This run uses the IHP SG13G2 PDK with a modified .lib file. The gates' delay, capacitance and power values were changed, so the results differ from those of the original IHP SG13G2. The other PDK files (.lef, .gds, wire RC) are unchanged.

$ cat config.mk
export PLATFORM = ihp-sg13g2
export DESIGN_NAME = ascon_byte_loader
export DESIGN_NICKNAME = d
export VERILOG_FILES = /design/src/rtl/ascon_byte_loader.sv
export SDC_FILE = /design/constraint.sdc
export NUM_CORES = 1
export LEC_CHECK = 0
export ABC_AREA = 0
export CORE_MARGIN = 24
export CORE_UTILIZATION = 45
export CTS_CLUSTER_DIAMETER = 200
export DETAILED_ROUTE_END_ITERATION = 10
export DONT_BUFFER_PORTS = 1
export LIB_FILES = /design/modified/sg13g2_stdcell_typ_1p20V_25C.lib
export PLACE_DENSITY = 0.72
export SLEW_MARGIN = 5
export SYNTH_ARGS = -nofsm -noshare
export SYNTH_HDL_FRONTEND = slang
export SYNTH_SLANG_ARGS = --single-unit
$ cat constraint.sdc
create_clock -name clk -period 11.35 [get_ports clk]
set_input_delay 0.5675 -clock clk [delete_from_list [all_inputs] [get_ports clk]]
set_output_delay 0.5675 -clock clk [all_outputs]
set_load 0.01 [all_outputs]
$ cat src/rtl/ascon_byte_loader.sv
// ascon_byte_loader: byte-serial frame loader feeding key/nonce/data and mode to the Ascon core.
// Optional idle-timeout abort in LOAD is enabled by defining ASCON_LOADER_TIMEOUT_EN.
module ascon_byte_loader #(
   parameter int TIMEOUT_CYCLES = 255
) (
   input  logic         clk,
   input  logic         rst,
   input  logic         in_valid,
   input  logic [7:0]   in_byte,
   output logic         in_ready,
   input  logic         core_busy,
   output logic [127:0] reg0_128b,
   output logic [127:0] reg1_128b,
   output logic [127:0] reg2_128b,
   output logic [2:0]   operation_mode,
   output logic         operation_ready,
   output logic         frame_err
);
   typedef enum logic [1:0] {CMD, LOAD, FIRE} state_t;
   state_t state, state_nx;
   logic [5:0] ptr;
   logic [2:0] mode_p, mode_q;
   logic [2:0][15:0][7:0] sh;
   logic [127:0] r0, r1, r2;
   logic take, fire, cmd_bad, abort;
   assign in_ready = state != FIRE;
   assign take = in_valid && in_ready;
   assign fire = state == FIRE && !core_busy;
   assign cmd_bad = in_byte[7:3] != 5'd0 || in_byte[2:1] == 2'b11;
   assign operation_ready = fire;
   // The fire cycle already presents the new frame so the core can sample it with the pulse.
   assign reg0_128b = fire ? sh[0] : r0;
   assign reg1_128b = fire ? sh[1] : r1;
   assign reg2_128b = fire ? sh[2] : r2;
   assign operation_mode = fire ? mode_p : mode_q;
`ifdef ASCON_LOADER_TIMEOUT_EN
   logic [7:0] idle;
   assign abort = state == LOAD && !take && idle == 8'(TIMEOUT_CYCLES - 1);
   always_ff @(posedge clk or posedge rst)
      if (rst) idle <= '0;
      else idle <= (state != LOAD || take || abort) ? 8'd0 : idle + 8'd1;
`else
   localparam int unused_timeout = TIMEOUT_CYCLES;
   assign abort = 1'b0;
`endif
   always_ff @(posedge clk or posedge rst)
      if (rst) state <= CMD;
      else state <= state_nx;
   always_comb begin
      state_nx = state;
      unique case (state)
         CMD:  state_nx = (take && !cmd_bad && in_byte[2:0] != 3'd0) ? LOAD : CMD;
         LOAD: state_nx = abort ? CMD : (take && ptr == 6'd47) ? FIRE : LOAD;
         FIRE: state_nx = core_busy ? FIRE : CMD;
         default: state_nx = CMD;
      endcase
   end
   always_ff @(posedge clk or posedge rst)
      if (rst) begin
         ptr <= '0;
         mode_p <= '0;
         mode_q <= '0;
         sh <= '0;
         r0 <= '0;
         r1 <= '0;
         r2 <= '0;
         frame_err <= 1'b0;
      end else begin
         frame_err <= (state == CMD && take && cmd_bad) || abort;
         if (state == CMD && take && !cmd_bad) begin
            mode_p <= in_byte[2:0];
            ptr <= in_byte[2:0] >= 3'd3 ? 6'd32 : 6'd0;
            if (in_byte[2:0] >= 3'd3) begin
               sh[0] <= '0;
               sh[1] <= '0;
            end
         end
         if (state == LOAD && take) begin
            sh[ptr[5:4]][~ptr[3:0]] <= in_byte;
            ptr <= ptr == 6'd47 ? ptr : ptr + 6'd1;
         end
         if (abort) sh <= '0;
         if (fire) begin
            r0 <= sh[0];
            r1 <= sh[1];
            r2 <= sh[2];
            mode_q <= mode_p;
         end
      end
endmodule

$ cat ihp-sg13g2_excerpts/config.mk
# From ihp-sg13g2/config.mk (excerpt)
# A value set with ?= is a default, which the design's own settings replace.
export DONT_USE_CELLS += \
sg13g2_lgcp_1 \
sg13g2_sighold \
sg13g2_slgcp_1 \
sg13g2_dfrbp_2
export CORE_MARGIN ?= 17.5
export PLACE_DENSITY ?= 0.65
export MIN_ROUTING_LAYER    ?= Metal2
export MAX_ROUTING_LAYER    ?= Metal5
$ cat ihp-sg13g2_excerpts/tech.lef
# From ihp-sg13g2/lef/sg13g2_tech.lef (excerpt)
LAYER Metal2
  TYPE ROUTING ;
  DIRECTION VERTICAL ;
  PITCH 0.48 ;
  WIDTH 0.20 ;
END Metal2
LAYER Metal3
  TYPE ROUTING ;
  DIRECTION HORIZONTAL ;
  PITCH 0.42 ;
  WIDTH 0.20 ;
END Metal3
LAYER Metal4
  TYPE ROUTING ;
  DIRECTION VERTICAL ;
  PITCH 0.48 ;
  WIDTH 0.20 ;
END Metal4
LAYER Metal5
  TYPE ROUTING ;
  DIRECTION HORIZONTAL ;
  PITCH 0.42 ;
  WIDTH 0.20 ;
END Metal5
# From ihp-sg13g2/lef/sg13g2_stdcell.lef (excerpt)
SITE CoreSite
  CLASS CORE ;
  SIZE 0.48 BY 3.78 ;
END CoreSite
$ cat ihp-sg13g2_excerpts/setRC.tcl
# From ihp-sg13g2/setRC.tcl (excerpt)
# kohm/um and pF/um, for estimates until the routed wires are extracted.
set_layer_rc -layer Metal2 -resistance 2.53519E-03 -capacitance 1.69121E-04
set_layer_rc -layer Metal3 -resistance 1.54329E-03 -capacitance 1.82832E-04
set_layer_rc -layer Metal4 -resistance 6.31424E-04 -capacitance 1.66454E-04
set_layer_rc -layer Metal5 -resistance 6.84051E-04 -capacitance 8.57431E-05
set_wire_rc -signal -resistance 2.07259E-03 -capacitance 1.73072E-04
set_wire_rc -clock -resistance 2.48603E-03 -capacitance 1.44812E-04
$ cat ihp-sg13g2_excerpts/modified/cells.lib
/* Modified .lib (not the original IHP SG13G2 values) */
/* Excerpt of the modified library that the flow read. It holds, for a selection of cell families,
   the type with the most instances after synthesis (run 1). It also covers part of the worst setup
   path after synthesis (run 1). Delay tables are given for some arcs of that path, cut to the rows
   and columns near its slews and loads. Where several tables fit an arc's edges, the slowest sets
   its delay; tables that set no delay on this path are left out. The other tables are samples, cut
   to their first index points. Everything else is left out. */
/* /design/modified/sg13g2_stdcell_typ_1p20V_25C.lib (modified) */
library (sg13g2_stdcell_typ_1p20V_25C) {
  delay_model : table_lookup;
  capacitive_load_unit (1,pf);
  leakage_power_unit : "1pW";
  time_unit : "1ns";
  voltage_unit : "1V";
  input_threshold_pct_fall : 50;
  input_threshold_pct_rise : 50;
  nom_voltage : 1.2;
  output_threshold_pct_fall : 50;
  output_threshold_pct_rise : 50;
  slew_lower_threshold_pct_fall : 20;
  slew_lower_threshold_pct_rise : 20;
  slew_upper_threshold_pct_fall : 80;
  slew_upper_threshold_pct_rise : 80;
  power_lut_template (POWER_7x7ds1) {
    variable_1 : input_transition_time;
    variable_2 : total_output_net_capacitance;
  }
  lu_table_template (TIMING_DELAY_7x7ds1) {
    variable_1 : input_net_transition;
    variable_2 : total_output_net_capacitance;
  }
  power_lut_template (passive_POWER_7x1ds1) {
    variable_1 : input_transition_time;
  }
  cell (sg13g2_a21o_1) {
    area : 12.7008;
    cell_leakage_power : 118.722;
    pin (X) {
      direction : "output";
      function : "((A1*A2)+B1)";
      timing () {
        related_pin : "A1";
        timing_sense : positive_unate;
        timing_type : combinational;
        cell_rise (TIMING_DELAY_7x7ds1) {
          index_1 ("0.0186, 0.0966, 0.174");
          index_2 ("0.001, 0.0234, 0.039");
          values ( \
            "0.0791533, 0.148431, 0.191564", \
            "0.11431, 0.18371, 0.226822", \
            "0.139226, 0.209726, 0.252871" \
          );
        }
      }
    }
    pin (A1) {
      direction : "input";
      capacitance : 0.00222842;
      rise_capacitance : 0.00222218;
      fall_capacitance : 0.00223466;
    }
    pin (A2) {
      direction : "input";
      capacitance : 0.00230202;
      rise_capacitance : 0.00233814;
      fall_capacitance : 0.00226589;
    }
    pin (B1) {
      direction : "input";
      capacitance : 0.00215794;
      rise_capacitance : 0.00221069;
      fall_capacitance : 0.00210519;
    }
  }
  cell (sg13g2_and2_1) {
    area : 9.072;
    cell_leakage_power : 121.097;
    pin (X) {
      direction : "output";
      function : "(A*B)";
      timing () {
        related_pin : "A";
        timing_sense : positive_unate;
        timing_type : combinational;
        cell_rise (TIMING_DELAY_7x7ds1) {
          index_1 ("0.0186, 0.0966, 0.174");
          index_2 ("0.001, 0.0234, 0.039");
          values ( \
            "0.101435, 0.206675, 0.273541", \
            "0.150685, 0.257415, 0.324164", \
            "0.183005, 0.290998, 0.358093" \
          );
        }
      }
    }
    pin (A) {
      direction : "input";
      capacitance : 0.00190692;
      rise_capacitance : 0.00190828;
      fall_capacitance : 0.00190556;
    }
    pin (B) {
      direction : "input";
      capacitance : 0.00190209;
      rise_capacitance : 0.00194212;
      fall_capacitance : 0.00186206;
    }
  }
  cell (sg13g2_buf_1) {
    area : 7.2576;
    pin (X) {
      direction : "output";
      function : "A";
      timing () {
        related_pin : "A";
        timing_sense : positive_unate;
        timing_type : combinational;
        cell_rise (TIMING_DELAY_7x7ds1) {
          index_1 ("0.0186, 0.0966, 0.174");
          index_2 ("0.001, 0.0234");
          values ( \
            "0.0516889, 0.119928", \
            "0.0862933, 0.155197", \
            "0.10794, 0.17761" \
          );
        }
      }
    }
    pin (A) {
      direction : "input";
      capacitance : 0.00237656;
      rise_capacitance : 0.00240737;
      fall_capacitance : 0.00234575;
    }
  }
  cell (sg13g2_buf_2) {
    area : 9.072;
    cell_leakage_power : 85.3261;
    pin (X) {
      direction : "output";
      function : "A";
      timing () {
        related_pin : "A";
        timing_sense : positive_unate;
        timing_type : combinational;
        cell_rise (TIMING_DELAY_7x7ds1) {
          index_1 ("0.0186, 0.0966");
          index_2 ("0.001, 0.0468");
          values ( \
            "0.058311, 0.13125", \
            "0.0972487, 0.171312" \
          );
        }
      }
    }
    pin (A) {
      direction : "input";
      capacitance : 0.00275022;
      rise_capacitance : 0.00279615;
      fall_capacitance : 0.0027043;
    }
  }
  cell (sg13g2_buf_4) {
    area : 14.5152;
    pin (X) {
      direction : "output";
      function : "A";
      timing () {
        related_pin : "A";
        timing_sense : positive_unate;
        timing_type : combinational;
        cell_rise (TIMING_DELAY_7x7ds1) {
          index_1 ("0.0186, 0.0966");
          index_2 ("0.001, 0.0936");
          values ( \
            "0.0736972, 0.152331", \
            "0.117064, 0.196928" \
          );
        }
      }
    }
    pin (A) {
      direction : "input";
      capacitance : 0.00388726;
      rise_capacitance : 0.00405216;
      fall_capacitance : 0.00372237;
    }
  }
  cell (sg13g2_dfrbpq_1) {
    area : 48.9888;
    cell_leakage_power : 255.258;
    pin (Q) {
      direction : "output";
      function : "IQ";
      timing () {
        related_pin : "CLK";
        timing_sense : non_unate;
        timing_type : rising_edge;
        cell_rise (TIMING_DELAY_7x7ds1) {
          index_1 ("0.0186, 0.0966");
          index_2 ("0.001, 0.0234, 0.039");
          values ( \
            "0.182885, 0.259221, 0.3099", \
            "0.226843, 0.303851, 0.354667" \
          );
        }
      }
    }
    pin (CLK) {
      direction : "input";
      capacitance : 0.00210496;
      rise_capacitance : 0.00225671;
      fall_capacitance : 0.00192791;
      internal_power () {
        rise_power (passive_POWER_7x1ds1) {
          index_1 ("0.0186, 0.0966, 0.174");
          values ( \
            "0.0114887, 0.0110869, 0.0111144" \
          );
        }
      }
    }
    pin (D) {
      direction : "input";
      capacitance : 0.00107891;
      rise_capacitance : 0.00107124;
      fall_capacitance : 0.00108659;
    }
    pin (RESET_B) {
      direction : "input";
      capacitance : 0.00386586;
      rise_capacitance : 0.00387341;
      fall_capacitance : 0.00385957;
    }
    ff (IQ,IQN) {
      clear : "RESET_B'";
      clocked_on : "CLK";
      next_state : "D";
    }
  }
  cell (sg13g2_inv_1) {
    area : 5.4432;
    cell_leakage_power : 38.432;
    pin (Y) {
      direction : "output";
      function : "!(A)";
      timing () {
        related_pin : "A";
        timing_sense : negative_unate;
        timing_type : combinational;
        cell_rise (TIMING_DELAY_7x7ds1) {
          index_1 ("0.0186, 0.0966, 0.174");
          index_2 ("0.001, 0.0234, 0.039");
          values ( \
            "0.0220042, 0.0908397, 0.137107", \
            "0.0426217, 0.136296, 0.184406", \
            "0.0529215, 0.172302, 0.226024" \
          );
        }
      }
    }
    pin (A) {
      direction : "input";
      capacitance : 0.00255203;
      rise_capacitance : 0.00259809;
      fall_capacitance : 0.00250598;
    }
  }
  cell (sg13g2_mux2_1) {
    area : 18.144;
    cell_leakage_power : 142.877;
    pin (X) {
      direction : "output";
      function : "(!S*A0)+(S*A1)";
      timing () {
        related_pin : "S";
        timing_sense : negative_unate;
        timing_type : combinational;
        when : "(A0 * !A1)";
        cell_fall (TIMING_DELAY_7x7ds1) {
          index_1 ("0.0186, 0.0966");
          index_2 ("0.001, 0.0234");
          values ( \
            "0.160784, 0.237433", \
            "0.199511, 0.276077" \
          );
        }
      }
      internal_power () {
        related_pin : "S";
        rise_power (POWER_7x7ds1) {
          index_1 ("0.0186, 0.0966, 0.174");
          index_2 ("0.001, 0.0234");
          values ( \
            "0.0126167, 0.0131457", \
            "0.0124897, 0.012992", \
            "0.0124464, 0.0128502" \
          );
        }
      }
    }
    pin (A0) {
      direction : "input";
      capacitance : 0.00269713;
      rise_capacitance : 0.00273832;
      fall_capacitance : 0.00265594;
    }
    pin (A1) {
      direction : "input";
      capacitance : 0.00279807;
      rise_capacitance : 0.00283909;
      fall_capacitance : 0.00275705;
    }
    pin (S) {
      direction : "input";
      capacitance : 0.0048988;
      rise_capacitance : 0.00494369;
      fall_capacitance : 0.00485391;
    }
  }
  cell (sg13g2_nand2_1) {
    area : 7.2576;
    cell_leakage_power : 66.6214;
    pin (Y) {
      direction : "output";
      function : "!(A*B)";
      timing () {
        related_pin : "A";
        timing_sense : negative_unate;
        timing_type : combinational;
        cell_rise (TIMING_DELAY_7x7ds1) {
          index_1 ("0.0186, 0.0966");
          index_2 ("0.001, 0.0234");
          values ( \
            "0.0254442, 0.0972835", \
            "0.0489503, 0.145055" \
          );
        }
      }
    }
    pin (A) {
      direction : "input";
      capacitance : 0.0026262;
      rise_capacitance : 0.00266415;
      fall_capacitance : 0.00258824;
    }
    pin (B) {
      direction : "input";
      capacitance : 0.00271009;
      rise_capacitance : 0.00281739;
      fall_capacitance : 0.00260278;
    }
  }
  cell (sg13g2_nor2_1) {
    area : 7.2576;
    pin (Y) {
      direction : "output";
      function : "!(A+B)";
      timing () {
        related_pin : "A";
        timing_sense : negative_unate;
        timing_type : combinational;
        cell_rise (TIMING_DELAY_7x7ds1) {
          index_1 ("0.0186, 0.0966, 0.174");
          index_2 ("0.001, 0.0234, 0.039");
          values ( \
            "0.049079, 0.202313, 0.307354", \
            "0.0767644, 0.238727, 0.344122", \
            "0.0918076, 0.270499, 0.377238" \
          );
        }
      }
    }
    pin (A) {
      direction : "input";
      capacitance : 0.00255417;
      rise_capacitance : 0.00253023;
      fall_capacitance : 0.00257811;
    }
    pin (B) {
      direction : "input";
      capacitance : 0.00245201;
      rise_capacitance : 0.00251393;
      fall_capacitance : 0.00239009;
    }
  }
  cell (sg13g2_nor4_1) {
    area : 10.8864;
    cell_leakage_power : 43.8952;
    pin (Y) {
      direction : "output";
      function : "!(A+B+C+D)";
    }
    pin (A) {
      direction : "input";
      capacitance : 0.00250887;
      rise_capacitance : 0.00248002;
      fall_capacitance : 0.00253772;
    }
    pin (B) {
      direction : "input";
      capacitance : 0.00252252;
      rise_capacitance : 0.00251485;
      fall_capacitance : 0.00253018;
    }
    pin (C) {
      direction : "input";
      capacitance : 0.00249676;
      rise_capacitance : 0.00250838;
      fall_capacitance : 0.00248512;
    }
    pin (D) {
      direction : "input";
      capacitance : 0.00237938;
      rise_capacitance : 0.00245655;
      fall_capacitance : 0.00230221;
    }
  }
  cell (sg13g2_o21ai_1) {
    area : 9.072;
    cell_leakage_power : 74.7176;
    pin (Y) {
      direction : "output";
      function : "!((A1+A2)*B1)";
      timing () {
        related_pin : "A1";
        timing_sense : negative_unate;
        timing_type : combinational;
        cell_rise (TIMING_DELAY_7x7ds1) {
          index_1 ("0.0186, 0.0966, 0.174");
          index_2 ("0.001, 0.0234, 0.039");
          values ( \
            "0.0935781, 0.313078, 0.463378", \
            "0.133488, 0.358445, 0.509141", \
            "0.159438, 0.397271, 0.548519" \
          );
        }
      }
      internal_power () {
        related_pin : "B1";
        rise_power (POWER_7x7ds1) {
          index_1 ("0.0186, 0.0966, 0.174");
          index_2 ("0.001, 0.0234");
          values ( \
            "0.00177792, 0.00231708", \
            "0.00161691, 0.00206929", \
            "0.00177258, 0.00191743" \
          );
        }
      }
    }
    pin (A1) {
      direction : "input";
      capacitance : 0.00296696;
      rise_capacitance : 0.00304848;
      fall_capacitance : 0.00288545;
    }
    pin (A2) {
      direction : "input";
      capacitance : 0.00293973;
      rise_capacitance : 0.00310424;
      fall_capacitance : 0.00277522;
    }
    pin (B1) {
      direction : "input";
      capacitance : 0.00282447;
      rise_capacitance : 0.00290367;
      fall_capacitance : 0.00274528;
    }
  }
  cell (sg13g2_or3_1) {
    area : 12.7008;
    cell_leakage_power : 70.7153;
    pin (X) {
      direction : "output";
      function : "(A+B+C)";
      timing () {
        related_pin : "A";
        timing_sense : positive_unate;
        timing_type : combinational;
        cell_rise (TIMING_DELAY_7x7ds1) {
          index_1 ("0.0186, 0.0966, 0.174");
          index_2 ("0.001, 0.0234, 0.039");
          values ( \
            "0.0677842, 0.138807, 0.184702", \
            "0.110714, 0.182151, 0.228004", \
            "0.139901, 0.212484, 0.258298" \
          );
        }
      }
    }
    pin (A) {
      direction : "input";
      capacitance : 0.0025164;
      rise_capacitance : 0.00252667;
      fall_capacitance : 0.00250615;
    }
    pin (B) {
      direction : "input";
      capacitance : 0.0024518;
      rise_capacitance : 0.00248745;
      fall_capacitance : 0.00241615;
    }
    pin (C) {
      direction : "input";
      capacitance : 0.00233099;
      rise_capacitance : 0.00242441;
      fall_capacitance : 0.00223758;
    }
  }
}
The following results are with the modified .lib, not the original.
The excerpt's cells in the synthesized netlist (run 1)
Cells by type
  dfrbpq_1: count 783, total area 38358.2 µm²
  mux2_1: count 516, total area 9362.3 µm²
  inv_1: count 235, total area 1279.2 µm²
  o21ai_1: count 233, total area 2113.8 µm²
  nand2_1: count 232, total area 1683.8 µm²
  buf_2: count 69, total area 626.0 µm²
  buf_4: count 62, total area 899.9 µm²
  buf_1: count 53, total area 384.7 µm²
  a21o_1: count 39, total area 495.3 µm²
  nor4_1: count 30, total area 326.6 µm²
  nor2_1: count 21, total area 152.4 µm²
  and2_1: count 16, total area 145.2 µm²
  or3_1: count 5, total area 63.5 µm²
  other types (14): count 109, total area 1660.1 µm²
  all cells: count 2403, total area 57550.9 µm²

Slew, load and delay along the worst setup path after synthesis (run 1)
Ideal clock, no wire load.
Launch
  path type: input-to-output
  arrival at the input port: 0.5675 ns
Arc by arc
  nor2_1: timing arc A->Y, edges fall->rise, input slew 0.0000 ns, fanout 1, load 0.0024 pF, cell delay 0.0520 ns
  buf_1: timing arc A->X, edges rise->rise, input slew 0.0633 ns, fanout 2, load 0.0068 pF, cell delay 0.0894 ns
  buf_4: timing arc A->X, edges rise->rise, input slew 0.0411 ns, fanout 8, load 0.0236 pF, cell delay 0.1055 ns
  buf_2: timing arc A->X, edges rise->rise, input slew 0.0431 ns, fanout 8, load 0.0324 pF, cell delay 0.1208 ns
  buf_4: timing arc A->X, edges rise->rise, input slew 0.0796 ns, fanout 10, load 0.0494 pF, cell delay 0.1492 ns
  mux2_1: timing arc S->X, edges rise->fall, input slew 0.0693 ns, fanout 2, load 0.0111 pF, cell delay 0.2204 ns
End of the path
  arrival time: 1.3049 ns
  required time: 10.7825 ns
  path slack: 9.4776 ns

The following results are with the modified .lib, not the original.
==> results of run 1 <==
-- placed cells by master, fill, tap and decap left out, types with 21 or more instances in the layout --
| cell | instances |
|---|---|
| nor2_1 | 21 |
| o21ai_1 | 233 |
| a21o_1 | 39 |
| mux2_1 | 516 |
| nor4_1 | 30 |
| dfrbpq_1 | 783 |
| buf_16 | 129 |
| a21o_2 | 23 |
| nand2_1 | 232 |
| buf_1 | 249 |
| inv_1 | 234 |
-- metal layers --
layer | track usage | up-vias
Metal4 | 0.00140 | 8
Metal5 | 0 | -
Metal3 | 0.165 | 302
Metal1 | - | 8867
Metal2 | 0.205 | 9146
-- stage by stage --
| step | power (uW) | setup WS, ns | instances |
|---|---|---|---|
| floorplan | 4710 | 5.02 | 2403 |
| global placement | 4720 | 7.70 | 2434 |
| detailed placement | 4750 | 7.60 | 2434 |
| CTS | 7940 | 7.16 | 2564 |
| global route | 8110 | 6.92 | 2564 |
| finish | 7940 | 7.24 | 2564 |
-- power by group --
part           internal, uW  switching, uW
combinational           161            182
sequential             4260            118
clock                  2450            762
-- critical path, cell delays in order, from the launching register on --
cell and delay, ns:
dfrbpq_1 0.25, nand2b_1 0.24, nor2_1 0.38, buf_1 0.24, buf_1 0.28, buf_1 0.27, buf_1 0.26, buf_1 0.25
buf_1 0.26, buf_1 0.24, buf_1 0.22, mux2_1 0.30
-- flip-flops by register name, indices dropped and copies added (netlist names) --
name	count
sh	384
r0	128
r1	128
r2	128
ptr	6
mode_p	3
mode_q	3
state	2
frame_err	1
-- worst paths after layout --
kind / to / slack, ns / depth (start not counted)
max in group asynchronous: sh[177] / 8.98 / 9
worst max-delay path: reg1_128b[19] / 7.24 / 11
worst min register to register: sh[121] / 0.34 / 1
worst max register to register: r1[19] / 8.02 / 11
min in group asynchronous: r1[104] / 0.46 / 1
worst min-delay path: frame_err / 0.31 / 2
-- cell usage after synthesis, drive strengths merged --
cell / n
dfrbpq: 783
mux2: 516
inv: 235
o21ai: 233
nand2: 232
buf: 217
a21o: 62
nor4: 31
nor2: 21
nor3: 17
and2: 16
a21oi: 7
nand2b: 7
nand3: 7
or3: 5
nand4: 4
or2: 3
a22oi: 2
and4: 2
nand3b: 2
nor2b: 1
-- cells by family after synthesis --
kind of cell,after synthesis,share of synthesized area
flops,783,0.667
mux,516,0.163
buf+inv,452,0.0693
simple gates,348,0.0489
compound gates,304,0.0526
-- cell type report --
cell class | instances | share of cell area
Multi-Input combinational cell | 1168 | 0.243
Sequential cell | 783 | 0.614
Clock buffer | 130 | 0.0937
Inverter | 235 | 0.0205
Timing Repair Buffer | 248 | 0.0288
==> impl_metrics.ini, run 1 <==
[clocking]
cts_hold_buf = 0
ctsLongestPathBuffers = 3
path_clk_slew_ns = 0.03
h-tree-depth = 4
cts-buffers-inserted = 115
cts_root_buf = buf_16
cts_setup_buffers = 0
cts.sinks = 783
cts_tree = built
insertion_delay_ns = 0.40
ctsResizeCount = 0

[synthesis]
yosysWarnings = 1
synth_area_leader_cell = dfrbpq_1
ys_seq_area_frac = 0.667
synth_top_area_share = 0.667
synthDistinctLibCells = 27
synthTopCellsByArea = dfrbpq_1 67%, mux2_1 16%, o21ai_1 3.7%
synthCells = 2403
syn-num-nets = 2415
avgSynthCellArea_um2 = 23.9
ys_seq_elements = 783
synth_area_um2 = 57600

[power]
p_leak_uw = 2.74
power_density_nw_per_um2 = 127
peakVddDrop_v = 0.00160

[routing]
num_vias = 18323
dr_wl_metal4_um = 1660
ant_nets = 0
drt-wirelength-per-cell_um = 46.2
dr_wl_metal3_um = 59400
drtPass1Iterations = 5
routed.top_layer = Metal5
drtIter0Drc = 1059
drc = 0
avgViaCountPerCell = 7.15
wl_um = 118000
wl_metal2_um = 57300

[global_routing]
grt_pass1_vias = 19561
antenna_found_initial = 3
grt_first_pass_wirelength_um = 172000
track_usage = 0.0920
grt_max_degree = 50
grt.overflow.total = 0

[placement]
dpl-instance-area_um2 = 56600
dp_hpwl_um = 84000
gp_congestion = 0.580
io_buffers = 0

[worst_setup_path]
startpoint = state[0]
cp_max_fo = 8
r2r-start = state[0]
critPathLaunchType = flop
endpoint_kind = output port
cp.arrival_ns = 3.54
crit_type = flop to output port
critical_path_required_ns = 10.78

[cells_and_area]
postLayoutCoreUtil = 0.497
area_growth_pct = 8.60
finalNetCount = 2563
fillers = 6430
drive_above_1_share = 0.0605
antenna_cells = 0
seqCellArea_um2 = 38400
multi_input_area_um2 = 15200
stdcell_area_um2 = 62500

[floorplan]
n_tap_cell = 0
core_area_um2 = 126000
fp.dieW_um = 406
die_h_um = 406
initial_core_util = 0.458
std_cell_rows = 93
die_area_um2 = 165000
io_pins = 402

[worst_hold_path]
min_from = in_valid
hp-class = input port to flop

[status]
violations = max-fanout violations
status = finished, violations left

[timing]
slew_viol_final = 0
fmax_ghz = 0.243
setup-violations-final = 0
relSlewSlack = 0.577
whs_ns = 0.310
timing.final.crit_share = 0.362
worstMarginPinSlew_ns = 1.06
clock_skew_ns = 0.0526
setup_tns_ns = 0
post-route-min-period_ns = 4.11
hold_violations = 0
drv_fanout = 1
rsz0062_at_grt = no

[job]
timing.max_cap.violations = 0
Power figures use the tool's default switching activity.
==> run 2, diff against run 1 <==
Clock period 11.35 ns to 3.35 ns, I/O delays scaled along.
The following results are with the modified .lib, not the original.
==> run 2 against run 1 <==
  * The run ends with negative hold slack, max-fanout violations unresolved
  * Sequential power increased to 3.4 times the previous value
  * Die area unchanged
  * Combinational power increased to 4.0 times the previous value
  * Clock-buffer cell count unchanged
  * Largest power group unchanged
  * Highest routed layer unchanged
==> impl_metrics.ini, run 2 (synthesized netlist as in run 1, its figures left out) <==
[timing]
finalWorstSetupSlack_ns = 0.780
setup_tns_ns = 0
hold_violations = 16
post-route-min-period_ns = 2.57
setup-violations-final = 0
timing.final.crit_share = 0.767
fmax_ghz = 0.389
rsz0062_at_grt = no
worstMarginPinSlew_ns = 1.30
slew_viol_final = 0
relSlewSlack = 0.480
clock_skew_ns = 0.0114
drv_fanout = 1
whs_ns = -0.0312

[global_routing]
track_usage = 0.103
antenna_found_initial = 7
grt.overflow.total = 0
grt_pass1_vias = 19811
grt_max_degree = 35
grt_first_pass_wirelength_um = 186000

[clocking]
insertion_delay_ns = 0.38
cts_setup_buffers = 0
ctsLongestPathBuffers = 3
ctsResizeCount = 0
cts.sinks = 783
cts_tree = built
h-tree-depth = 4
path_clk_slew_ns = 0.03
cts-buffers-inserted = 115
cts_hold_buf = 42
cts_root_buf = buf_16

[power]
peakVddDrop_v = 0.00475
p_leak_uw = 2.69
power_density_nw_per_um2 = 424

[routing]
avgViaCountPerCell = 7.11
num_vias = 19145
drc = 0
ant_nets = 0
drtIter0Drc = 1113
drtPass1Iterations = 5
wl_um = 139000
drt-wirelength-per-cell_um = 51.5

[placement]
io_buffers = 0
dpl-instance-area_um2 = 57000
dp_hpwl_um = 86100
pre_cts_ws_ns = 0.828
place_inst = 2475
gp_congestion = 0.575

[job]
timing.max_cap.violations = 0

[floorplan]
std_cell_rows = 93
die_area_um2 = 165000
die_h_um = 406
initial_core_util = 0.458
fp.dieW_um = 406
io_pins = 402
core_area_um2 = 126000
n_tap_cell = 0

[worst_setup_path]
crit_type = flop to output port
r2r_cells = 5
r2r-start = ptr[3]
critPathLaunchType = flop
rrSetupSlack_ns = 1.07
cp_max_fo = 8
timing.rr.end = sh[203]
critical_path_required_ns = 3.18
cp.arrival_ns = 2.40
endpoint_kind = output port

[cells_and_area]
final_cells = 2693
fillers = 6371
final_cell_mix = 783 x dfrbpq_1, 516 x mux2_1, 315 x buf_1
final_common_cell = dfrbpq_1
largest_reg_flops = 384
drive_above_1_share = 0.0629
finalNetCount = 2685
postLayoutCoreUtil = 0.508
area_growth_pct = 11.0
stdcell_area_um2 = 63900
seqCellArea_um2 = 38400
regMostFlops = sh
multi_input_area_um2 = 15200

[worst_hold_path]
min_from = in_byte[7]
holdPathStages = 2
hp-class = input port to flop
min_to = sh[191]

[status]
violations = negative hold slack, max-fanout violations
status = finished, violations left
run 2: metal layers:
layer | up-vias | global-route usage | wire length, um
Metal4 | 15 | 0.00152 | 2510
Metal5 | - | 0 | 123
Metal2 | 9558 | 0.224 | 66100
Metal1 | 9147 | - | -
Metal3 | 425 | 0.188 | 70100
run 2: layout make-up:
| cell class | count | area share |
|---|---|---|
| multi-input cells | 1168 | 0.238 |
| clock buffers | 130 | 0.0917 |
| inverters | 235 | 0.0201 |
| diodes | 7 | 0.000597 |
| flip-flops and latches | 783 | 0.601 |
| repair buffers | 370 | 0.0488 |
run 2: worst max-delay path by stage:
| stage | startpoint | to | slack [ns] | cells after the start |
|---|---|---|---|---|
| floorplan | rst | frame_err | 0.14 | 1 |
| global placement | ptr[4] | sh[201] | 0.87 | 4 |
| detailed placement | ptr[5] | sh[203] | 0.83 | 4 |
| CTS | state[0] | reg2_128b[27] | 0.69 | 6 |
| global route | state[0] | reg2_128b[27] | 0.54 | 6 |
| finish | state[0] | reg2_128b[27] | 0.78 | 6 |
run 2: through the flow:
step                hold WS, ns  power, uW
global route             0.0309      27600
finish                  -0.0312      27100
global placement          0.290      16000
detailed placement        0.282      16100
floorplan                 0.298      15800
CTS                      0.0121      27100
run 2: critical path: stages, from the launching register on:
cell	delay [ns]
dfrbpq_1	0.25
nand2b_1	0.28
nor2_1	0.32
buf_1	0.30
buf_1	0.24
buf_1	0.32
mux2_1	0.32
run 2: report_power, final:
part | switching [uW] | internal, uW
clock | 2590 | 8300
combinational | 753 | 607
sequential | 402 | 14400
==> run 3, diff against run 2 <==
Settings changed: PLACE_DENSITY 0.72 to 0.7.
Clock period 3.35 ns to 2.54 ns, I/O delays scaled along.
The following results are with the modified .lib, not the original.
==> run 3 against run 2 <==
  * The run ends with max-fanout violations unresolved
  * Global-route usage fell by 0.28 points
  * Power grew 32%
  * Clock-buffer cell count did not move
  * Core utilization grew 0.38 points
==> impl_metrics.ini, run 3 (synthesized netlist as in run 1, its figures left out) <==
[timing]
setup-violations-final = 0
worstMarginPinSlew_ns = 0.807
relSlewSlack = 0.678
clock_skew_ns = 0.0351
drv_fanout = 1
slew_viol_final = 0
setup_tns_ns = 0
rsz0062_at_grt = no
timing.final.crit_share = 0.953
fmax_ghz = 0.413
post-route-min-period_ns = 2.42
hold_violations = 0

[routing]
drtIter0Drc = 1238
drtPass1Iterations = 5
ant_nets = 0
num_vias = 19466
drt-wirelength-per-cell_um = 49.7
drc = 0
wl_um = 135000
avgViaCountPerCell = 7.14

[power]
peakVddDrop_v = 0.0130
power_density_nw_per_um2 = 556
p_total_uw = 35800
p_leak_uw = 2.68

[job]
timing.max_cap.violations = 0

[worst_setup_path]
critical_path_required_ns = 2.77
critPathLaunchType = flop
endpoint_kind = flop
crit_type = flop to flop
cp_max_fo = 7
rrSetupSlack_ns = 0.12
cp.arrival_ns = 2.65

[cells_and_area]
area_growth_pct = 11.8
final_cell_mix = 783 x dfrbpq_1, 516 x mux2_1, 321 x buf_1
largest_reg_flops = 384
drive_above_1_share = 0.0669
final_common_cell = dfrbpq_1
finalNetCount = 2721
regMostFlops = sh

[clocking]
ctsLongestPathBuffers = 3
insertion_delay_ns = 0.40
cts-buffers-inserted = 115
h-tree-depth = 4
path_clk_slew_ns = 0.03
cts.sinks = 783
cts_tree = built
cts_root_buf = buf_16

[placement]
dp_hpwl_um = 85700
gp_congestion = 0.564
io_buffers = 0

[global_routing]
track_usage = 0.0998
antenna_found_initial = 6
grt_max_degree = 42
grt_pass1_vias = 20113
grt.overflow.total = 0
grt_first_pass_wirelength_um = 183000

[floorplan]
core_area_um2 = 126000
die_area_um2 = 165000
initial_core_util = 0.458
n_tap_cell = 0
std_cell_rows = 93
die_h_um = 406
io_pins = 402
fp.dieW_um = 406

[status]
status = finished, violations left
violations = max-fanout violations

[worst_hold_path]
hp-class = input port to flop
-- run 3: where the power goes --
part	switching, uW	internal [uW]	total, uW
clock network	3420	10900	14400
logic	986	839	1820
registers	551	19000	19600
-- run 3: worst paths after layout --
check	start	cells after the start	end
max	ptr[2]	8	sh[208]
max reg2reg	ptr[2]	8	sh[208]
min reg2reg	sh[248]	1	sh[248]
max in group asynchronous	rst	7	sh[343]
min	in_byte[7]	4	ptr[5]
min in group asynchronous	rst	3	sh[57]
-- run 3: metrics by stage --
step	hold WS (ns)	cell area [um2]	setup slack, ns	util	cells
after global placement	0.233	57100	0.475	0.455	2486
final	0.166	64300	0.120	0.512	2728
after detailed placement	0.229	57100	0.430	0.455	2486
after CTS	0.00819	63900	0.0264	0.509	2673
after global routing	0.0881	64300	0.0160	0.512	2722
after floorplan	0.257	57600	0.739	-	2403
-- run 3: what timing repair did --
action,in CTS,in global routing
setup buffers,0,0
hold buffers,57,2
endpoints found under the setup margin,0,113
hold endpoints to repair,246,9
gates resized for setup,0,2
-- run 3: area by class of cell --
type | instances | area, um2
Fill cell | 6344 | 61400
Sequential cell | 783 | 38400
Multi-Input combinational cell | 1168 | 15200
Clock buffer | 130 | 5860
Timing Repair Buffer | 406 | 3600
Inverter | 235 | 1290
Antenna cell | 6 | 32.7
-- run 3: critical path, stage by stage, from the launching register on --
cell	delay, ns
dfrbpq_1	0.21
buf_1	0.15
nand2b_1	0.32
buf_2	0.20
nor4_1	0.57
buf_1	0.25
nand2_1	0.09
dlygate4sd3_1	0.42
o21ai_1	0.06
-- run 3: layer usage --
metal	vias to the layer above	GRT usage	wire [um]
Metal2	9733	0.224	65000
Metal1	9213	-	-
Metal5	-	0	265
Metal3	488	0.179	66900
Metal4	32	0.000203	3230
